### config.mk
export PLATFORM = ihp-sg13g2
export DESIGN_NAME = reg_file_16
export DESIGN_NICKNAME = d
export VERILOG_FILES = /design/src/rtl/cpu_pkg.sv /design/src/rtl/reg_read_port.sv /design/src/rtl/reg_file_16.sv
export SDC_FILE = /design/constraint.sdc
export NUM_CORES = 1
export LEC_CHECK = 0
export CAP_MARGIN = 20
export CORE_MARGIN = 20
export CORE_UTILIZATION = 35
export DETAILED_ROUTE_END_ITERATION = 7
export DONT_BUFFER_PORTS = 1
export PLACE_DENSITY = 0.58
export SYNTH_ARGS = -nofsm -noshare
export SYNTH_HDL_FRONTEND = slang
export SYNTH_HIERARCHICAL = 1
export SYNTH_SLANG_ARGS = --single-unit
### constraint.sdc
create_clock -name clk -period 1.7 [get_ports clk]
set_input_delay 0.17 -clock clk [delete_from_list [all_inputs] [get_ports clk]]
set_output_delay 0.17 -clock clk [all_outputs]
set_load 0.02 [all_outputs]
### src/rtl/cpu_pkg.sv
// Shared CPU datapath constants: data/address widths, register count and
// register index names used by the decoder, writeback mux and register file.
package cpu_pkg;

  localparam int DATA_W    = 16;
  localparam int ADDR_W    = 3;
  localparam int REG_COUNT = 2 ** ADDR_W;

  localparam logic [ADDR_W-1:0] R0 = 3'd0;
  localparam logic [ADDR_W-1:0] R1 = 3'd1;
  localparam logic [ADDR_W-1:0] R2 = 3'd2;
  localparam logic [ADDR_W-1:0] R3 = 3'd3;
  localparam logic [ADDR_W-1:0] R4 = 3'd4;
  localparam logic [ADDR_W-1:0] R5 = 3'd5;
  localparam logic [ADDR_W-1:0] R6 = 3'd6;
  localparam logic [ADDR_W-1:0] R7 = 3'd7;

endpackage

### src/rtl/reg_read_port.sv
// One combinational register-file read port with write-through bypass and
// optional hard-wired zero register.
module reg_read_port
  import cpu_pkg::*;
#(
  parameter int DATA_W   = cpu_pkg::DATA_W,
  parameter int ADDR_W   = cpu_pkg::ADDR_W,
  parameter int ZERO_REG = 1
) (
  input  logic [ADDR_W-1:0] raddr,
  input  logic [DATA_W-1:0] stored,
  input  logic              wr_commit,
  input  logic [ADDR_W-1:0] waddr,
  input  logic [DATA_W-1:0] wdata,
  output logic [DATA_W-1:0] rdata
);

  localparam bit ZERO_EN = (ZERO_REG != 0);

  // Zero register has the final say, so even a bypass aimed at r0 reads 0.
  always_comb begin
    rdata = stored;
    if (wr_commit && (raddr == waddr)) begin
      rdata = wdata;
    end
    if (ZERO_EN && (raddr == ADDR_W'(R0))) begin
      rdata = '0;
    end
  end

endmodule

### src/rtl/reg_file_16.sv
// Eight-entry 16-bit register file: two bypassed combinational read ports,
// one synchronous write port, a registered debug read port and a write counter.
module reg_file_16
  import cpu_pkg::*;
#(
  parameter int DATA_W   = cpu_pkg::DATA_W,
  parameter int ADDR_W   = cpu_pkg::ADDR_W,
  parameter int ZERO_REG = 1
) (
  input  logic              clk,
  input  logic              rst_n,
  input  logic              we,
  input  logic [ADDR_W-1:0] waddr,
  input  logic [DATA_W-1:0] wdata,
  input  logic [ADDR_W-1:0] raddr_a,
  input  logic [ADDR_W-1:0] raddr_b,
  output logic [DATA_W-1:0] rdata_a,
  output logic [DATA_W-1:0] rdata_b,
  input  logic [ADDR_W-1:0] dbg_addr,
  output logic [DATA_W-1:0] dbg_data,
  output logic [7:0]        wr_count
);

  localparam int DEPTH   = 2 ** ADDR_W;
  localparam bit ZERO_EN = (ZERO_REG != 0);

  logic [DATA_W-1:0] regs [DEPTH];
  logic              wr_commit;

  // A write counts only outside reset and when it is not a dropped r0 write.
  assign wr_commit = rst_n && we && !(ZERO_EN && (waddr == ADDR_W'(R0)));

  always_ff @(posedge clk) begin
    if (!rst_n) begin
      for (int i = 0; i < DEPTH; i++) begin
        regs[i] <= '0;
      end
      dbg_data <= '0;
      wr_count <= '0;
    end else begin
      if (wr_commit) begin
        regs[waddr] <= wdata;
        if (wr_count != 8'hFF) begin
          wr_count <= wr_count + 8'd1;
        end
      end
      dbg_data <= regs[dbg_addr];
    end
  end

  reg_read_port #(
    .DATA_W  (DATA_W),
    .ADDR_W  (ADDR_W),
    .ZERO_REG(ZERO_REG)
  ) u_port_a (
    .raddr    (raddr_a),
    .stored   (regs[raddr_a]),
    .wr_commit(wr_commit),
    .waddr    (waddr),
    .wdata    (wdata),
    .rdata    (rdata_a)
  );

  reg_read_port #(
    .DATA_W  (DATA_W),
    .ADDR_W  (ADDR_W),
    .ZERO_REG(ZERO_REG)
  ) u_port_b (
    .raddr    (raddr_b),
    .stored   (regs[raddr_b]),
    .wr_commit(wr_commit),
    .waddr    (waddr),
    .wdata    (wdata),
    .rdata    (rdata_b)
  );

endmodule
==> results of run 1 <==
-- layer usage --
layer	part of all wire [%]	vias to the layer above
Metal5	0	-
Metal4	2.7	0
Metal3	48	163
Metal2	50	3371
Metal1	-	3792
-- final timing paths --
check | endpoint | depth (start not counted)
setup / recovery | rdata_a[7] | 5
hold / removal | dbg_data[13]$_SDFF_PN0_ | 1
setup reg to reg | wr_count[6]$_SDFFE_PN0P_ | 4
hold reg to reg | regs[7][4]$_SDFFCE_PN0P_ | 2
-- power breakdown --
part / internal [mW] / switching (mW)
clock: 2.80 / 1.24
sequential: 4.42 / 0.0444
combinational: 0.307 / 0.256
-- worst max-delay path: stages --
cell    delay (ns)
nor3_1        0.05
nor2_1        0.18
and4_1        0.30
buf_1         0.31
mux2_1        0.29
-- repair_timing --
action | 4_1_cts | 5_1_grt
hold buffers | 18 | 0
endpoints found under the hold margin | 126 | 0
gates resized for setup | 0 | 0
-- registers in the layout, indices dropped and copies added, names as in the netlist --
name      cells
regs        112
dbg_data     16
wr_count      8
-- cell families (layout without fill, tap and decap cells) --
family,count (synthesis),in the layout,synth area share [%]
AO/OA/AOI/OAI,203,203,12.5
XOR/XNOR,8,8,0.687
buffers and inverters,157,192,9.96
flip-flops,136,136,39.4
multiplexers,128,128,19.5
other,1,136,0.0429
AND/OR/NAND/NOR,351,351,17.9
-- layout make-up --
type	instances	area share [%]
inverter	47	1.36
clock inverter	8	0.231
multi-input combinational	690	45.4
clock buffer	49	7.98
sequential	136	35.3
timing repair buffer	88	4.49
tie	136	5.23
-- synthesized netlist by cell type (6+ instances only) --
cell type | number | area [µm²]
buf_2 | 41 | 372
dfrbpq_1 | 136 | 6660
mux4_1 | 48 | 1830
nand2_2 | 23 | 250
buf_4 | 12 | 174
buf_8 | 24 | 566
buf_1 | 31 | 225
and3_1 | 17 | 216
a221oi_1 | 47 | 682
a21oi_1 | 32 | 290
o21ai_1 | 119 | 1080
xnor2_1 | 6 | 87.1
nor2b_1 | 83 | 753
inv_1 | 47 | 256
nand3_1 | 18 | 163
nand2_1 | 180 | 1310
mux2_2 | 12 | 240
mux2_1 | 68 | 1230
-- per-stage QoR --
| stage | worst slack [ns] | utilization (%) | std cells | hold WS, ns |
|---|---|---|---|---|
| after floorplan | 0.495 | - | 1119 | 0.287 |
| final | 0.231 | 39.9 | 1154 | -0.0661 |
| after CTS | 0.160 | 39.8 | 1150 | 0.00363 |
| after detailed placement | 0.172 | 35.9 | 1075 | 0.275 |
| after global routing | 0.0343 | 39.9 | 1154 | 0.00568 |
| after global placement | 0.220 | 35.9 | 1075 | 0.272 |
==> impl_metrics.json, run 1 <==
{
  "status": "finished with violations",
  "violations": "negative hold slack, max-fanout violations",
  "skew_ns": 0.00603,
  "coreArea_um2": 47300,
  "nWellTaps": 0,
  "areaGrowthSynthToFinish_pct": 11.5,
  "ios": 87,
  "via_per_inst": 6.35,
  "fin_area_um2": 18900,
  "globalRoutemetal2Util_pct": 16.8,
  "cts_tree": "built",
  "r2r-start": "wr_count[1]$_SDFFE_PN0P_",
  "post-route-period-util_pct": 86.4,
  "dpl_cell_area_um2": 17000,
  "ir_drop_mv": 8.78,
  "dpl.hpwl_um": 24700,
  "insertion_delay_ns": 0.37,
  "layout_common_cells": "nand2_1 (180), dfrbpq_1 (136), tiehi (136)",
  "crit_type": "in2out",
  "relSlewSlack_pct": 81.1,
  "cts_sinks": 136,
  "multi_input_area_um2": 8560,
  "fillers": 2927,
  "start_util_pct": 35.8,
  "top_usage_layer": "Metal2",
  "layout.nets": 1179,
  "rows": 57,
  "maxSlewViolCount": 0,
  "die_h_um": 260,
  "max_freq_mhz": 681,
  "total_power_mw": 9.07,
  "ys.warnings.count": 5,
  "final_common_cell": "nand2_1",
  "drv_fanout": 1,
  "overflow": 0,
  "htree_levels": 5,
  "startpoint": "waddr[2]",
  "drive_gt1_share_pct": 8.75,
  "worst_slew_pin_slew_ns": 0.475,
  "die-area_um2": 67500,
  "r2r_slack_ns": 0.63,
  "seq_area_frac_synth_pct": 39.4,
  "drtPass1Iterations": 4,
  "cp-end-kind": "output port",
  "grt_max_degree": 116,
  "final-setup-viol-count": 0,
  "hold_viol": 110,
  "cp.arrival_ns": 1.30,
  "dieWidth_um": 260,
  "drv_cap": 0,
  "drc": 0,
  "routabilityCongestion": 0.514,
  "cts_buffers": 49,
  "ys.flop_type": "dfrbpq_1",
  "grt_usage_pct": 7.06,
  "ant_nets": 0,
  "grt_first_pass_wirelength_um": 55500,
  "grt_pass1_vias": 7518,
  "grtUsagemetal4_pct": 0,
  "clk_path_buf_depth": 3,
  "synth_area_um2": 16900,
  "p_leak_nw": 1870,
  "routed_wl_um": 36300,
  "grt_use_metal3_pct": 11.9,
  "root_buffer": "buf_8",
  "synth_cells": 984,
  "start_kind": "primary input",
  "worst_hold_slack_ns": -0.0661,
  "dr_wl_metal3_um": 17300,
  "rsz0062_at_grt": "no",
  "required_ns": 1.53,
  "synth_cell_type_count": 33,
  "antenna_found_initial": 0,
  "path_max_fanout": 8,
  "vias": 7326,
  "synth-seq-cells": 136,
  "wl_metal4_um": 992,
  "power.density_nw_per_um2": 481,
  "hp-class": "in2reg",
  "wirelength_metal2_um": 18000,
  "clk_pin_slew_ns": 0.02,
  "drt_iter0_drc": 356,
  "antennaDiodeCount": 0,
  "min-delay-start": "rst_n",
  "regArea_um2": 6660,
  "syn_area_per_cell_um2": 17.2,
  "cts_setup_buffers": 0,
  "avgRoutedWirePerCell_um": 31.5,
  "port_buffers": 0,
  "setup_tns_ns": 0,
  "period_minus_slack_ns": 1.47
}
No activity file was read; power rests on OpenSTA's default activity.
==> inputs of run 2 (changes only) <==
--- a/config.mk
+++ b/config.mk
@@ -6,4 +6,5 @@
 export NUM_CORES = 1
 export LEC_CHECK = 0
+export ABC_AREA = 1
 export CAP_MARGIN = 20
 export CORE_MARGIN = 20
==> constraint.sdc (replaced) <==
create_clock -name clk -period 1.7 [get_ports clk]
set_input_delay 0.17 -clock clk [delete_from_list [all_inputs] [get_ports clk]]
set_output_delay 0.17 -clock clk [all_outputs]
set_load 0.01 [all_outputs]
==> run 2 against run 1 <==
Compared with the run above: largest cell class unchanged; critical path depth is 5 higher; cell area is 0.43% higher; the flow still finishes with violations (negative hold slack, max-fanout violations); synthesized cell count is 31% higher; final cell count is 28% higher; highest routed layer is now Metal5; die area is 2.9% lower; register-to-register slack worse by 0.23 ns; combinational power is 20% higher.
==> impl_metrics.json, run 2 <==
{
  "status": "finished with violations",
  "violations": "negative hold slack, max-fanout violations",
  "rsz0062_at_grt": "no",
  "cts_resized": 0,
  "synth_cells": 1286,
  "period_minus_slack_ns": 1.51,
  "maxSlewViolCount": 0,
  "ant_nets": 0,
  "start_util_pct": 35.8,
  "synth_mux_area_share_pct": 0,
  "cts_sinks": 136,
  "synth_xor_area_share_pct": 0.799,
  "overflow": 0,
  "relSlewSlack_pct": 87.9,
  "vias": 8956,
  "start_kind": "primary input",
  "switchingPower_mw": 1.73,
  "ys.flop_type": "dfrbpq_1",
  "drive_gt1_share_pct": 6.82,
  "hp-class": "in2reg",
  "synthTopCellsByArea": "dfrbpq_1 (41%), o21ai_1 (12%), nand2_1 (12%)",
  "layout_common_cells": "nand2_1 (270), o21ai_1 (225), inv_1 (150)",
  "die_h_um": 256,
  "via_per_inst": 6.04,
  "path_max_fanout": 8,
  "grt_usage_pct": 8.28,
  "stdcell_count": 1482,
  "yosysTopAreaCell": "dfrbpq_1",
  "power.density_nw_per_um2": 485,
  "coreArea_um2": 45600,
  "synthTopCellsByCount": "nand2_1 (270), o21ai_1 (225), inv_1 (142), dfrbpq_1 (136), a21oi_1 (103)",
  "insertion_delay_ns": 0.37,
  "cp-end-kind": "output port",
  "largestRegisters": "regs x112, dbg_data x16, wr_count x8",
  "antenna_found_initial": 0,
  "routabilityCongestion": 0.492,
  "setup_tns_ns": 0,
  "post-route-period-util_pct": 88.5,
  "synth-simple-area-share_pct": 24.2,
  "dieWidth_um": 256,
  "final-setup-viol-count": 0,
  "rows": 56,
  "fillers": 2931,
  "synth-seq-cells": 136,
  "ios": 87,
  "dp_cells": 1407,
  "htree_levels": 5,
  "synth_comb_area_leader": "compound AO/OA/AOI/OAI gates",
  "seq_area_frac_synth_pct": 40.8,
  "drtPass1Iterations": 5,
  "ir_drop_mv": 8.48,
  "drc": 0,
  "synth_compound_area_share_pct": 24.2,
  "worstPathCellList": "nand2_2, nor2_2, nor2_2, inv_2, nor2b_1, buf_1, buf_1, nand3_1, nand2_1, nor2b_1",
  "drt_iter0_drc": 647,
  "largest_register_ffs": 112,
  "final_common_cell": "nand2_1",
  "switching_share_pct": 18.8,
  "die-area_um2": 65600,
  "synth_area_um2": 16300,
  "synth.most_common_cell": "nand2_1",
  "port_buffers": 0,
  "synth_top_area_share_pct": 40.8,
  "ys.warnings.count": 5,
  "grt_first_pass_wirelength_um": 62000,
  "worst_slew_pin_slew_ns": 0.304,
  "areaGrowthSynthToFinish_pct": 15.9,
  "nWellTaps": 0,
  "cts_tree": "built",
  "critical-path-top-delay-family": "simple AND/OR/NAND/NOR gates",
  "sequentialPowerShare_pct": 48.6,
  "avgRoutedWirePerCell_um": 28.0,
  "p_leak_nw": 1740,
  "worst_hold_slack_ns": -0.0247,
  "crit_type": "in2out",
  "cp.arrival_ns": 1.34,
  "syn_area_per_cell_um2": 12.7,
  "path_buf_inv": 3,
  "max_freq_mhz": 664,
  "antennaDiodeCount": 0,
  "required_ns": 1.53,
  "regMostFlops": "regs",
  "pwr-share-clk_pct": 44.1,
  "p_int_mw": 7.47,
  "grt_pass1_vias": 8865,
  "clk_pin_slew_ns": 0.02,
  "hold_viol": 12,
  "synth_cell_type_count": 27,
  "drv_fanout": 1,
  "cp_slowest_stage_delay_ns": 0.24,
  "routed_wl_um": 41600,
  "grt_max_degree": 85,
  "cts_buffers": 49,
  "clk_path_buf_depth": 3,
  "skew_ns": 0.00927,
  "root_buffer": "buf_8",
  "pwr-share-comb_pct": 7.3,
  "critPathSlowestCell": "buf_1",
  "layout.nets": 1507,
  "drv_cap": 0,
  "dpl.hpwl_um": 31800
}
[run 2: changes by cell type after synthesis, sizes merged, moves of 59 or more]
cell / before / now
inv: 47 / 148
mux2: 80 / 0
a21oi: 32 / 107
nand2: 203 / 280
nor2: 7 / 76
a22oi: 5 / 64
o21ai: 119 / 225
[run 2: final cells by class]
cell class	count	area, µm²	area share, %
clock buffer	49	1500	7.94
clock inverter	8	43.5	0.230
inverter	148	816	4.31
multi-input combinational	908	8050	42.5
sequential	136	6660	35.2
tie	136	987	5.21
timing repair buffer	97	875	4.62
[run 2: cells by family (layout without fill, tap and decap cells)]
logic type,count (synthesis),count (layout)
AND/OR/NAND/NOR,487,487
flip-flops,136,136
other,1,136
XOR/XNOR,9,9
AO/OA/AOI/OAI,412,412
buffers and inverters,241,302
[run 2: timing repair]
item,4_1_cts,5_1_grt
hold buffers,18,0
hold endpoints to repair,35,0
setup buffers,0,0
[run 2: per-stage QoR]
| stage | hold slack (ns) | util, % | worst slack, ns | cell area (µm²) | power (mW) |
|---|---|---|---|---|---|
| 2_1_floorplan | 0.267 | - | 0.383 | 17300 | 5.03 |
| 3_3_place_gp | 0.266 | 37.5 | 0.293 | 17100 | 5.13 |
| 3_5_place_dp | 0.273 | 37.5 | 0.214 | 17100 | 5.13 |
| 4_1_cts | 0.00701 | 41.5 | 0.219 | 18900 | 9.22 |
| 5_1_grt | 0.00710 | 41.5 | 0.0924 | 18900 | 9.47 |
| 6_report | -0.0247 | 41.5 | 0.195 | 18900 | 9.19 |
[run 2: worst paths after layout]
path	to	cells past startpoint	slack, ns	startpoint
min	dbg_data[5]$_SDFF_PN0_	2	-0.02	dbg_addr[0]
max	rdata_b[9]	10	0.19	we
max reg2reg	wr_count[1]$_SDFFE_PN0P_	7	0.40	wr_count[0]$_SDFFE_PN0P_
min reg2reg	regs[5][8]$_SDFFCE_PN0P_	2	0.29	regs[5][8]$_SDFFCE_PN0P_
[run 2: worst reg2reg max path: stages (launching register included)]
cell	delay (ns)
dfrbpq_1	0.25
nand2_1	0.15
nor3_1	0.18
nand4_1	0.30
nand2_2	0.15
nand2_1	0.08
nand2_1	0.05
nor2_1	0.04
[run 2: routing by layer]
| layer | part of all wire, % | up-vias | routed length [µm] | global-route usage, % |
|---|---|---|---|---|
| Metal5 | 0.089 | - | 37 | 0 |
| Metal4 | 3.9 | 4 | 1640 | 0.133 |
| Metal3 | 50 | 283 | 20600 | 14.9 |
| Metal2 | 46 | 4080 | 19200 | 18.4 |
| Metal1 | - | 4589 | - | - |
[run 2: power by group through the flow]
stage / registers [mW] / clock network (mW) / logic, mW
after detailed placement: 4.51 / 0 / 0.628
after floorplan: 4.49 / 0 / 0.536
after global placement: 4.50 / 0 / 0.622
after CTS: 4.47 / 4.09 / 0.665
after global routing: 4.47 / 4.25 / 0.747
final: 4.47 / 4.05 / 0.675
==> inputs of run 3 (changes only) <==
- ABC_AREA: 1 -> 0
==> run 3 against run 2 <==
Compared with the run above: the run still ends with negative hold slack, max-fanout violations unresolved; sequential power about the same; global-route usage down 1.4 points; combinational power down 19%; non-clock buffer count down 5; fmax up 9.6%; clock skew down 0.0011 ns; final cell count down 22%; utilization down 1.5 points; largest power group unchanged; critical path depth down 5.
==> impl_metrics.json, run 3 (synthesis gave the netlist of run 1 again) <==
{
  "insertion_delay_ns": 0.37,
  "max_freq_mhz": 728,
  "clk_pin_slew_ns": 0.02,
  "rows": 57,
  "violations": "negative hold slack, max-fanout violations",
  "post-route-period-util_pct": 80.8,
  "grt_pass1_vias": 7360,
  "drv_fanout": 1,
  "dpl.hpwl_um": 24300,
  "ios": 87,
  "grt_max_degree": 112,
  "drc": 0,
  "die_h_um": 260,
  "nWellTaps": 0,
  "switchingPower_mw": 1.45,
  "dr_wl_metal3_um": 16900,
  "die-area_um2": 67500,
  "cts_buffers": 49,
  "grt_first_pass_wirelength_um": 53600,
  "cts_sinks": 136,
  "start_util_pct": 35.8,
  "grt_usage_pct": 6.86,
  "power.density_nw_per_um2": 475,
  "routed_wl_um": 35500,
  "via_per_inst": 6.25,
  "cts_setup_buffers": 0,
  "switching_share_pct": 16.2,
  "largestRegisters": "regs x112, dbg_data x16, wr_count x8",
  "cts_tree": "built",
  "antenna_found_initial": 0,
  "drt_iter0_drc": 397,
  "regMostFlops": "regs",
  "wirelength_metal2_um": 16800,
  "hold_viol": 67,
  "top_layer": "Metal5",
  "areaGrowthSynthToFinish_pct": 11.9,
  "rsz0062_at_grt": "no",
  "status": "finished with violations",
  "worst_slew_pin_slew_ns": 0.349,
  "drv_cap": 0,
  "cp-end-kind": "output port",
  "path_max_fanout": 4,
  "relSlewSlack_pct": 86.1,
  "vias": 7234,
  "period_minus_slack_ns": 1.37,
  "ant_nets": 0,
  "routabilityCongestion": 0.514,
  "final_core_util_pct": 40.0,
  "drive_gt1_share_pct": 8.64,
  "port_buffers": 0,
  "final_common_cell": "nand2_1",
  "p_leak_nw": 1870,
  "start_kind": "flop",
  "final-setup-viol-count": 0,
  "overflow": 0,
  "htree_levels": 5,
  "drtPass1Iterations": 4,
  "layout_common_cells": "nand2_1 (180), dfrbpq_1 (136), tiehi (136)",
  "p_int_mw": 7.53,
  "layout.nets": 1183,
  "clk_path_buf_depth": 3,
  "wl_metal4_um": 1800,
  "maxSlewViolCount": 0,
  "cp.arrival_ns": 1.20,
  "skew_ns": 0.00820,
  "antennaDiodeCount": 0,
  "crit_type": "reg2out",
  "sequentialPowerShare_pct": 49.6,
  "dieWidth_um": 260,
  "setup_tns_ns": 0,
  "hp-class": "in2reg",
  "pwr-share-comb_pct": 6.1,
  "coreArea_um2": 47300,
  "required_ns": 1.53,
  "worst_hold_slack_ns": -0.0569,
  "root_buffer": "buf_8",
  "pwr-share-clk_pct": 44.3,
  "avgRoutedWirePerCell_um": 30.7,
  "ir_drop_mv": 11.7,
  "largest_register_ffs": 112
}
## run 3: layout make-up
type / instances / area [µm²]
fillers: 2891 / 28300
multi-input cells: 690 / 8560
flip-flops and latches: 136 / 6660
clock buffers: 49 / 1500
tie cells: 136 / 987
repair buffers: 92 / 909
inverters: 47 / 256
clock inverters: 8 / 43.5
## run 3: worst max-delay path: stages (launching register included)
cell,delay (ns)
dfrbpq_1,0.22
mux4_1,0.19
inv_1,0.04
a21oi_1,0.12
nor2b_1,0.13
mux2_1,0.13
## run 3: through the flow
step,std cells,setup slack (ns),area (µm²),power [mW],hold slack (ns)
global placement,1074,0.323,17000,4.96,0.271
floorplan,1119,0.521,17900,5.05,0.287
detailed placement,1074,0.304,17000,4.97,0.277
finish,1158,0.327,18900,8.99,-0.0569
CTS,1153,0.245,18900,9.03,0.000584
global route,1158,0.147,18900,9.24,0.00686
## run 3: timing repair
action | 4_1_cts | 5_1_grt
endpoints found under the hold margin | 123 | 0
hold buffers | 22 | 0
resized for setup | 0 | 0
## run 3: final timing paths
path | startpoint | endpoint | slack (ns) | cells past startpoint
worst max-delay path | regs[3][7]$_SDFFCE_PN0P_ | rdata_b[7] | 0.33 | 5
worst min-delay path | rst_n | regs[5][3]$_SDFFCE_PN0P_ | -0.06 | 2
worst max register to register | wr_count[0]$_SDFFE_PN0P_ | wr_count[6]$_SDFFE_PN0P_ | 0.67 | 4
worst min register to register | regs[7][3]$_SDFFCE_PN0P_ | regs[7][3]$_SDFFCE_PN0P_ | 0.32 | 2
## run 3: layer usage
metal | track usage (%) | vias to the layer above
Metal4 | 0.0764 | 2
Metal2 | 16.1 | 3259
Metal3 | 11.7 | 176
Metal5 | 0 | -
Metal1 | - | 3797
## run 3: power groups by stage
stage | Combinational [mW] | Clock, mW | Sequential (mW)
after global routing | 0.597 | 4.18 | 4.47
after floorplan | 0.569 | 0 | 4.48
final | 0.547 | 3.98 | 4.46
after detailed placement | 0.474 | 0 | 4.50
after CTS | 0.546 | 4.02 | 4.46
after global placement | 0.469 | 0 | 4.49
